<file path="src/rtl/debounce_pkg.sv">
// debounce_pkg: shared FSM state type and synchroniser depth limits for input_debouncer
package debounce_pkg;
  localparam int DB_SYNC_MIN = 2;
  localparam int DB_SYNC_MAX = 4;
  typedef enum logic [1:0] {STABLE_LOW, PEND_HIGH, STABLE_HIGH, PEND_LOW} db_state_t;
endpackage

</file>
<file path="src/rtl/sync_chain.sv">
// sync_chain: DEPTH-flop synchroniser for an asynchronous level, reset to 0
module sync_chain
  import debounce_pkg::*;
#(
  parameter int DEPTH = 2
) (
  input  logic clk,
  input  logic rst,
  input  logic d,
  output logic q
);
  if (DEPTH < DB_SYNC_MIN || DEPTH > DB_SYNC_MAX) begin : g_bad_depth
    $fatal(1, "sync_chain: DEPTH out of range");
  end
  logic [DEPTH-1:0] r_sync;
  // shift the raw level through the chain; only the last stage leaves this module
  always_ff @(posedge clk) begin
    if (rst) r_sync <= '0;
    else r_sync <= {r_sync[DEPTH-2:0], d};
  end
  assign q = r_sync[DEPTH-1];
endmodule

</file>
<file path="src/rtl/input_debouncer.sv">
// input_debouncer: synchronise a raw level and accept changes stable for STABLE_CYCLES samples; rise/fall strobes only with INPUT_DEBOUNCER_EDGE_EN
module input_debouncer
  import debounce_pkg::*;
#(
  parameter int STABLE_CYCLES = 16,
  parameter int SYNC_STAGES = 2,
  localparam int CNT_W = $clog2(STABLE_CYCLES)
) (
  input  logic clk,
  input  logic rst,
  input  logic in,
  output logic out,
  output logic rise,
  output logic fall
);
  if (STABLE_CYCLES < 2 || STABLE_CYCLES > 65535) begin : g_bad_stable
    $fatal(1, "input_debouncer: STABLE_CYCLES out of range");
  end
  if (SYNC_STAGES < DB_SYNC_MIN || SYNC_STAGES > DB_SYNC_MAX) begin : g_bad_sync
    $fatal(1, "input_debouncer: SYNC_STAGES out of range");
  end
  localparam logic [CNT_W-1:0] LAST = CNT_W'(STABLE_CYCLES - 1);
  localparam logic [CNT_W-1:0] ONE = CNT_W'(1);
  logic w_sync;
  db_state_t r_state, w_state;
  logic [CNT_W-1:0] r_cnt, w_cnt;
  logic r_out;
  sync_chain #(.DEPTH(SYNC_STAGES)) u_sync (
    .clk(clk),
    .rst(rst),
    .d  (in),
    .q  (w_sync)
  );
  // next state and stability count; the count is zero in both stable states and never passes LAST
  always_comb begin
    w_state = r_state;
    w_cnt = '0;
    case (r_state)
      STABLE_LOW: if (w_sync) begin
        w_state = PEND_HIGH;
        w_cnt = ONE;
      end
      PEND_HIGH: if (!w_sync) w_state = STABLE_LOW;
        else if (r_cnt == LAST) w_state = STABLE_HIGH;
        else w_cnt = r_cnt + ONE;
      STABLE_HIGH: if (!w_sync) begin
        w_state = PEND_LOW;
        w_cnt = ONE;
      end
      PEND_LOW: if (w_sync) w_state = STABLE_HIGH;
        else if (r_cnt == LAST) w_state = STABLE_LOW;
        else w_cnt = r_cnt + ONE;
      default: w_state = STABLE_LOW;
    endcase
  end
  // state, count and debounced level; out is high whenever the accepted level is high
  always_ff @(posedge clk) begin
    if (rst) begin
      r_state <= STABLE_LOW;
      r_cnt <= '0;
      r_out <= 1'b0;
    end else begin
      r_state <= w_state;
      r_cnt <= w_cnt;
      r_out <= (w_state == STABLE_HIGH) || (w_state == PEND_LOW);
    end
  end
  assign out = r_out;
`ifdef INPUT_DEBOUNCER_EDGE_EN
  logic r_rise, r_fall;
  // one-cycle strobes registered alongside out on each accepted transition
  always_ff @(posedge clk) begin
    if (rst) begin
      r_rise <= 1'b0;
      r_fall <= 1'b0;
    end else begin
      r_rise <= (r_state == PEND_HIGH) && (w_state == STABLE_HIGH);
      r_fall <= (r_state == PEND_LOW) && (w_state == STABLE_LOW);
    end
  end
  assign rise = r_rise;
  assign fall = r_fall;
`else
  assign rise = 1'b0;
  assign fall = 1'b0;
`endif
endmodule

</file>
<file path="config.mk">
export PLATFORM = ihp-sg13g2
export DESIGN_NAME = input_debouncer
export DESIGN_NICKNAME = d
export VERILOG_FILES = /design/src/rtl/debounce_pkg.sv /design/src/rtl/sync_chain.sv /design/src/rtl/input_debouncer.sv
export SDC_FILE = /design/constraint.sdc
export NUM_CORES = 1
export LEC_CHECK = 0
export ABC_CLOCK_PERIOD_IN_PS = 800
export BUFFER_PORTS_ARGS = -buffer_cell sg13g2_buf_4
export CAP_MARGIN = 25
export CORE_AREA = 30 30 93 96
export DETAILED_ROUTE_END_ITERATION = 12
export DIE_AREA = 0 0 123 126
export GPL_TIMING_DRIVEN = 0
export SLEW_MARGIN = 10
export SYNTH_ARGS = -nofsm -noshare
export SYNTH_HDL_FRONTEND = slang
export SYNTH_SLANG_ARGS = --single-unit
</file>
<file path="constraint.sdc">
create_clock -name clk -period 0.8 [get_ports clk]
set_input_delay 0 -clock clk [delete_from_list [all_inputs] [get_ports clk]]
set_output_delay 0 -clock clk [all_outputs]
set_load 0.1 [all_outputs]
</file>
* Word level (Yosys, flattened, before mapping)
Cells that the tools add are included.
** Word-level totals
- Word-level logic and storage cells :: 26
- Register bits after elaboration :: 9
- Bits of input ports :: 3
** Cells by class
- Equal/unequal tests :: 6
- Reductions and logical operators :: 2
- Multiplexer cells :: 13
- Add/sub/neg operators :: 1
** Operators by type and width (number)
- one-hot mux 4 bit (4 select lines) :: 1
- 2-to-1 mux 2 bit :: 6
- 2-to-1 mux 4 bit :: 3
- == test 2 bit (second input constant) :: 4
- one-hot mux 2 bit (4 select lines) :: 1
- adder 4 x 1 -> 4 bit (second input constant) :: 1
- == test 4 bit (second input constant) :: 1
- == test 2 x 1 -> 1 bit (second input constant) :: 1
- logical NOT 2 bit :: 1
- 2-to-1 mux 1 bit :: 2
- logical OR 1 bit :: 1

* Logic depth before layout (Yosys ltp)
Gate-level depths: netlist (run 1).
- Word-level depth :: 6
- Gate-level depth with buffers :: 3

* Hierarchy
Synthesis (run 1) repeated with hierarchy kept, for this count alone.
** Unflattened totals
- Cell total of the unflattened synthesis :: 33
- Area, all modules :: 635.0 um^2
** By module, submodules not included
- input_debouncer :: seq. area each 293.9 um^2, cells each 28, times used 1, area an instance 511.7 um^2
- sync_chain :: seq. area each 98.0 um^2, cells each 5, times used 1, area an instance 123.4 um^2

* Least setup slack after synthesis (run 1)
Ideal clock, no wire load.
- Path kind :: reg-to-reg
- From :: reg out (netlist name)
- To :: reg r_cnt[1]
- Path slack :: -184 ps
- Stages on the path, launching flop included :: 4
- Path buffers :: 0
- Period minus slack after synthesis :: 984 ps
- Arrival time :: 861 ps
- Setup time :: 123 ps
- Cells stage by stage :: dfrbpq_1 xor2_1 nand3b_1 nor2_1
** RTL lines
- to (signal assigned) :: line input_debouncer.sv:64 : r_cnt <= w_cnt;
- to (decl) :: line input_debouncer.sv:26 : logic [CNT_W-1:0] r_cnt, w_cnt;

* Worst setup path in the final report (run 1)
- From :: reg r_cnt[1]
- To :: reg r_out, in the netlist out
** On the way
- Longest elaborated chain between the ends :: 6
- Elaborated cells on any way between the ends :: 9
- Those cells by class :: eq/ne (3); mux (5); reduce/logical (1)
** RTL lines
- == test 4 bit (*) :: line input_debouncer.sv:44, input_debouncer.sv:51
- 2-to-1 mux 2 bit (on tied branches) :: line input_debouncer.sv:51, input_debouncer.sv:44
- 2-to-1 mux 2 bit (on tied branches) :: line input_debouncer.sv:50, input_debouncer.sv:43
- one-hot mux 2 bit (4 select lines) (*) :: line input_debouncer.sv:38 : case (r_state)
- == test 2 bit :: line input_debouncer.sv:65 : r_out <= (w_state == STABLE_HIGH) || (w_state == PEND_LOW);
- logical OR 1 bit (*) :: line input_debouncer.sv:65
- to (signal assigned) :: line input_debouncer.sv:65
- to (decl) :: line input_debouncer.sv:27 : logic r_out;
Mark *: on every way between the ends. The rest lies on a longest branch, timed or not.
A chain may end at the register's enable or synchronous reset.

==> impl_metrics.toml, run 1 <==
[run_status]
outcome = "finished, final reports clean"

[grt]
grt_pass1_wl_mm = 1.47
grt_max_degree = 7
antenna_found_initial = 0
gr-total-overflow = 0
grt_pass1_vias = 239
grt_usage_pct = 0.973

[min_path]
whs_endpoint = "u_sync.r_sync[1]"
holdPathStages = 1
hold_start = "u_sync.r_sync[0]"
hold_class = "reg -> reg"

[power_and_ir_drop]
leakage_uw = 0.201
powerDensity_nw_per_um2 = 949
ir_worst_vdd_mv = 3.02

[yosys]
yosysSeqAreaShare_pct = 62.4
synth_cell_types = 15
yosysWarnings = 1
avgSynthCellArea_sq_um = 19.6
yosysTopAreaCellShare_pct = 62.4
synth_area_leaders = "dfrbpq_1 (62%), xor2_1 (6.9%), nor2b_1 (5.8%), nor2_1 (4.6%), mux2_1 (2.9%)"
synth_seq_cells = 8
syn_inst = 32
post-synth-top-area-cell = "dfrbpq_1"
synthesis.area_sq_um = 628

[clock_tree]
cts.sinks = 8
cts_root_buffer = "buf_2"
cts_buffers = 3
clock_path_buffers = 2
htreeDepth = 1
cts_tree = "done"
cts.reportedPaths.clkPinSlew_ps = 50
clk_latency_ps = 150

[floorplan]
core_region_area_sq_um = 4010
ios = 6
die_w_um = 123
start_util_pct = 15.7
taps = 0
die_h_um = 126
dieArea_sq_um = 15500
rows = 17

[sta]
maxSlewHeadroom_pct = 95.1
timing.hold.ws_ps = 267
hold_violations = 0
drv_fanout = 0
rsz0062_at_grt = "false"
slew_viol_final = 0
worst_slack_ps = 61.7
skew_ps = 2.54
setup_viol = 0
min_period_over_period_pct = 92.3
max_freq_mhz = 1350
period_needed_ps = 738
worst_pin_slew_ps = 122

[setup_path]
end_kind = "flop"
r2r_start = "r_cnt[1]"
worstSetupPathType = "reg -> reg"
r2r_end = "out"
rr_worst_depth = 3
reg2reg_slack_ps = 60
start_kind = "flop"
crit_fanout = 3
cp.arrival_ps = 770
critPathRequiredTime_ps = 830

[run]
cap_viol_max_count = 0

[routing]
routed-via-count = 216
drc = 0
postRouteAntennaNets = 0
dr.pass1.iters = 2
routed_wl_um = 872
wl_per_cell_um = 17.4
drtIter0Drc = 10
viasPerCell = 4.32

[layout]
num_antenna_cells = 0
drive_gt1_share_pct = 18.0
nets = 54
fillers = 293
area_growth_syn_to_layout_pct = 28.6

[placed_design]
pre_cts_ws_ps = 41.5
io_buffers = 3
gp_congestion = 0.478
-- placed cells by master (no fill, tap or decap) --
cell,instances
tiehi,8
dfrbpq_1,6
nor2b_1,4
nor2_1,4
buf_1,4
xor2_1,3
buf_2,3
buf_4,3
nand2_1,2
tielo,2
dlygate4sd3_1,2
dfrbpq_2,2
nand3_1,1
nor2_2,1
mux2_1,1
nand2b_1,1
a21oi_1,1
nand3b_1,1
xnor2_1,1
-- worst max path at each step --
| stage | start | to | slack, ps | cells after the start |
|---|---|---|---|---|
| 2_1_floorplan | out | r_cnt[1] | -8 | 3 |
| 3_3_place_gp | r_cnt[0] | out | 40 | 3 |
| 3_5_place_dp | r_cnt[0] | out | 40 | 3 |
| 4_1_cts | r_cnt[0] | out | 10 | 3 |
| 5_1_grt | r_cnt[1] | out | 10 | 3 |
| 6_report | r_cnt[1] | out | 60 | 3 |
-- cell type report --
cell class	count	area [sq um]	share of cell area (%)
timing repair buffer	6	83.5	10.3
sequential	8	396	49.0
multi-input combinational	20	207	25.6
clock buffer	4	34.5	4.27
buffer	2	14.5	1.80
tie	10	72.6	8.99
-- per-layer routing --
layer / vias to the layer above / share of wire, % / GRT usage (%) / wire length (um)
Metal5: - / 0 / 0 / 0
Metal4: 0 / 0 / 0 / 0
Metal3: 0 / 53 / 1.91 / 458
Metal2: 87 / 47 / 1.97 / 413
Metal1: 129 / - / - / -
-- cell families after synthesis --
logic type / share of synthesized area, %
buffers and inverters: 2.31
XOR/XNOR: 9.25
AO/OA/AOI/OAI: 1.45
AND/OR/NAND/NOR: 19.4
other: 2.31
flip-flops: 62.4
multiplexers: 2.89
-- report_power, final --
group / switching (uW) / internal (uW) / total (uW)
combinational: 28.6 / 17.1 / 45.8
clock: 83.0 / 88.0 / 171
sequential: 2.51 / 547 / 549
total: 114 / 652 / 766
-- Yosys cell counts (all sizes together) --
library cell,instances
a21oi,1
nand2,2
xor2,3
nand3b,1
nor2b,4
mux2,1
tiehi,1
nand2b,1
nor2,5
tielo,1
buf,2
xnor2,1
dfrbpq,8
nand3,1
-- repair_timing --
item                                    CTS  global route
resized for setup                         0             1
endpoints found under the hold margin     2             0
endpoints found under the setup margin    0             1
hold buffers                              2             0
setup buffers                             0             1
-- registers in the layout, indices dropped and copies added, names as in the netlist --
name and cells:
out 1, u_sync.r_sync 2, r_state 1, r_cnt 4
-- metrics by stage --
step	util (%)	instances	total power (uW)	TNS (ps)	area (sq um)
6_report	20.1	50	766	0	807
5_1_grt	20.1	50	801	0	807
4_1_cts	19.9	49	772	0	798
3_5_place_dp	18.2	43	596	0	731
3_3_place_gp	18.2	43	595	0	731
2_1_floorplan	-	40	587	-22.9	688
-- worst max-delay path: stages (launching register included) --
cell	delay [ps]
dfrbpq_1	210
nand3_1	140
nor2_2	100
mux2_1	170
No activity file was read; power rests on OpenSTA's default activity.
==> inputs of run 2 (changes only) <==
Settings changed: ABC_CLOCK_PERIOD_IN_PS 800 to 900.
Clock period 0.8 ns to 0.9 ns, I/O delays scaled along.
==> impl_metrics.toml, run 2 (synthesis gave the netlist of run 1 again) <==
[placed_design]
placedCellCount = 43
pre_cts_ws_ps = 135
dp_hpwl_um = 714
io_buffers = 3
gp_congestion = 0.485

[routing]
wl_metal4_um = 0
routed-via-count = 220
dr.pass1.iters = 2
route.metal3.wl_um = 494
viasPerCell = 4.49
drc = 0
wl_per_cell_um = 18.8
drt-metal2-wl_um = 427
routed.top_layer = "Metal3"
drtIter0Drc = 7
routed_wl_um = 921
postRouteAntennaNets = 0

[layout]
num_antenna_cells = 0
mostFrequentLayoutCell = "tiehi"
final_util_pct = 19.9
layout_common_cells = "tiehi (8), dfrbpq_1 (7), nor2b_1 (4), nor2_1 (4)"
reg_top3 = "r_cnt (4), u_sync.r_sync (2)"
largest_register_ffs = 4
nets = 53
regMostFlops = "r_cnt"
multi_input_area_sq_um = 207
drive_gt1_share_pct = 16.3
regArea_sq_um = 394
fillers = 290
area_growth_syn_to_layout_pct = 27.2
final-instance-count-excl-fill = 49

[setup_path]
worstPathCellList = "dlygate4sd3_1 -> buf_4 -> nor2b_1 -> dlygate4sd3_1"
crit_fanout = 6
crit_top_cell = "dlygate4sd3_1"
critPathRequiredTime_ps = 940
end_kind = "flop"
cp.arrival_ps = 860
worstSetupPathType = "in -> reg"
start_kind = "primary input"
slowest_delay_ps = 360
crit_path_top_delay_cell = "dlygate4sd3_1"

[sta]
worst_pin_slew_ps = 141
maxSlewHeadroom_pct = 94.4
drv_fanout = 0
max_freq_mhz = 1220
hold_violations = 0
min_period_over_period_pct = 91.0
setup_viol = 0
fin_setup_tns_ps = 0
rsz0062_at_grt = "false"
skew_ps = 5.61
worst_slack_ps = 80.7
period_needed_ps = 819
slew_viol_final = 0

[floorplan]
rows = 17
core_region_area_sq_um = 4010
dieArea_sq_um = 15500
start_util_pct = 15.7
die_w_um = 123
taps = 0
die_h_um = 126
ios = 6

[clock_tree]
htreeDepth = 1
cts_tree = "done"
clock_path_buffers = 2
cts_root_buffer = "buf_2"
clk_latency_ps = 150
cts.reportedPaths.clkPinSlew_ps = 50
cts.sinks = 8
postCtsSetupBuffers = 0
cts_buffers = 3

[min_path]
hold_class = "reg -> reg"

[power_and_ir_drop]
ir_worst_vdd_mv = 2.46
leakage_uw = 0.203
powerDensity_nw_per_um2 = 859

[grt]
antenna_found_initial = 0
gr-total-overflow = 0
grt_usage_pct = 1.02
grt_pass1_vias = 251
grt_max_degree = 7
grt_pass1_wl_mm = 1.59

[run]
cap_viol_max_count = 0

[run_status]
outcome = "finished, final reports clean"
-- run 2: final timing paths --
check,from,endpoint,slack (ps),cells past startpoint
max,rst,u_sync.r_sync[0],80,4
min reg2reg,u_sync.r_sync[0],u_sync.r_sync[1],270,1
min,u_sync.r_sync[0],u_sync.r_sync[1],270,1
max reg2reg,r_cnt[0],out,140,3
-- run 2: report_power, final --
group / internal, uW / switching, uW / total, uW
Sequential: 485 / 2.15 / 487
Clock: 78.3 / 79.4 / 158
Combinational: 15.2 / 25.3 / 40.5
Total: 579 / 107 / 686
-- run 2: timing repair --
action / in CTS / in global routing
hold buffers: 2 / 0
gates resized for setup: 0 / 0
hold endpoints to repair: 2 / 0
-- run 2: metal layers --
metal,up-vias,track usage [%]
Metal1,127,-
Metal2,93,2.06
Metal3,0,2.03
Metal4,0,0
Metal5,-,0
-- run 2: layout make-up --
class / instances / area share, %
Buffer: 2 / 1.82
Clock buffer: 4 / 4.32
Multi-Input combinational cell: 20 / 25.9
Sequential cell: 8 / 49.3
Tie cell: 10 / 9.09
Timing Repair Buffer: 5 / 9.55
-- run 2: stage by stage --
stage / hold WS (ps) / total power, uW / instance area (sq um)
after floorplan: 52.8 / 522 / 688
after detailed placement: 150 / 529 / 731
after CTS: 272 / 694 / 798
after global placement: 147 / 529 / 731
after global routing: 291 / 712 / 798
final: 268 / 686 / 798
-- run 2: critical path: cells and delay by family --
family,cells,cell delay [ps]
buf+inv,3,810
simple gates,1,40
==> inputs of run 3 (changes only) <==
Settings changed: CELL_PAD_IN_SITES_DETAIL_PLACEMENT set to 1, CELL_PAD_IN_SITES_GLOBAL_PLACEMENT set to 2, PLACE_DENSITY_LB_ADDON set to 0.1.
==> impl_metrics.toml, run 3 (synthesis gave the netlist of run 1 again) <==
[grt]
grt_pass1_wl_mm = 1.66
grt_usage_pct = 1.08
gr-total-overflow = 0
grt_max_degree = 7
antenna_found_initial = 0
grt_pass1_vias = 251

[routing]
dr.pass1.iters = 2
postRouteAntennaNets = 0
routed-via-count = 209
routed_wl_mm = 1.01
drc = 0
viasPerCell = 4.18
wl_per_cell_um = 20.3
drtIter0Drc = 8

[sta]
worst_pin_slew_ps = 157
period_needed_ps = 836
maxSlewHeadroom_pct = 93.7
rsz0062_at_grt = "false"
drv_fanout = 0
slew_viol_final = 0
max_freq_mhz = 1200
hold_violations = 0
min_period_over_period_pct = 92.9
skew_ps = 0.380
fin_setup_tns_ps = 0
setup_viol = 0
worst_slack_ps = 63.7

[layout]
layout_common_cells = "tiehi (8), dfrbpq_1 (7), nor2b_1 (4), nor2_1 (4)"
reg_top3 = "r_cnt (4), u_sync.r_sync (2)"
area_growth_syn_to_layout_pct = 29.8
drive_gt1_share_pct = 16.0
fillers = 305
final_util_pct = 20.3
nets = 54
num_antenna_cells = 0
mostFrequentLayoutCell = "tiehi"
largest_register_ffs = 4
postLayoutCellArea_sq_um = 815
regMostFlops = "r_cnt"

[setup_path]
worstPathCellList = "dlygate4sd3_1 -> buf_4 -> nor2b_1 -> dlygate4sd3_1"
start_kind = "primary input"
cp.arrival_ps = 880
crit_top_cell = "dlygate4sd3_1"
crit_fanout = 1
path_delay_family = "buffers and inverters"
end_kind = "flop"
critPathRequiredTime_ps = 940
path_buf_inv = 3
crit_path_top_delay_cell = "dlygate4sd3_1"
worstSetupPathType = "in -> reg"
slowest_delay_ps = 360

[floorplan]
rows = 17
die_w_um = 123
dieArea_sq_um = 15500
core_region_area_sq_um = 4010
ios = 6
taps = 0
start_util_pct = 15.7
die_h_um = 126

[placed_design]
pre_cts_ws_ps = 106
dp_hpwl_um = 825
gp_congestion = 0.485
io_buffers = 3
dpl_cell_area_sq_um = 731

[power_and_ir_drop]
p_int_uw = 581
seq_power_share_pct = 70.5
clockPowerShare_pct = 23.1
ir_worst_vdd_mv = 1.53
powerDensity_nw_per_um2 = 848
power_switching_uw = 110
leakage_uw = 0.198
combPwrFrac_pct = 6.3
swShare_pct = 15.9

[min_path]
hold_class = "reg -> reg"

[clock_tree]
cts_root_buffer = "buf_2"
htreeDepth = 1
clock_path_buffers = 2
cts.sinks = 8
cts_buffers = 3
clk_latency_ps = 150
postCtsSetupBuffers = 0
cts_tree = "done"
cts.reportedPaths.clkPinSlew_ps = 50

[run]
cap_viol_max_count = 0

[run_status]
outcome = "finished, final reports clean"
-- run 3: changes by cell type in the layout (fill, tap and decap cells not counted), sizes merged --
| cell | before | now |
|---|---|---|
| dlygate4sd3 | 2 | 3 |
-- run 3: through the flow --
step                hold slack, ps  cells  total power, uW
floorplan                     52.8     40              522
global placement               149     43              529
detailed placement             156     43              530
CTS                            270     50              697
global route                   285     50              711
finish                         269     50              691
-- run 3: metal layers --
layer   track usage (%)  routed length [um]  share of wire (%)
Metal2             2.30                 493                 49
Metal3             2.03                 519                 51
Metal4                0                   0                  0
Metal5                0                   0                  0
-- run 3: worst paths after layout --
kind	from	endpoint	slack [ps]	depth (start not counted)
setup reg to reg	r_cnt[0]	out	110	3
hold / removal	u_sync.r_sync[0]	u_sync.r_sync[1]	270	1
setup / recovery	in	u_sync.r_sync[0]	60	4
hold reg to reg	u_sync.r_sync[0]	u_sync.r_sync[1]	270	1
-- run 3: area by class of cell --
class                           instances  area [sq um]  share of cell area [%]
Buffer                                  2          14.5                    1.78
Multi-Input combinational cell         20           207                    25.4
Timing Repair Buffer                    6          92.5                    11.4
Sequential cell                         8           394                    48.3
Clock buffer                            4          34.5                    4.23
Tie cell                               10          72.6                    8.91
-- run 3: worst register-to-register path, stage by stage, from the launching register on --
cell and delay, ps:
dfrbpq_1 230, nand3_1 170, nor2_2 110, mux2_1 170
-- run 3: what timing repair did --
action / in CTS / in global routing
endpoints found under the hold margin: 2 / 0
resized for setup: 0 / 0
hold buffers: 3 / 0
-- run 3: power groups by stage --
stage,Sequential [uW],Combinational [uW],Clock (uW)
3_5_place_dp,495,34.9,0
3_3_place_gp,495,34.2,0
6_report,487,43.9,160
2_1_floorplan,494,27.4,0
4_1_cts,487,43.0,167
5_1_grt,487,47.4,177
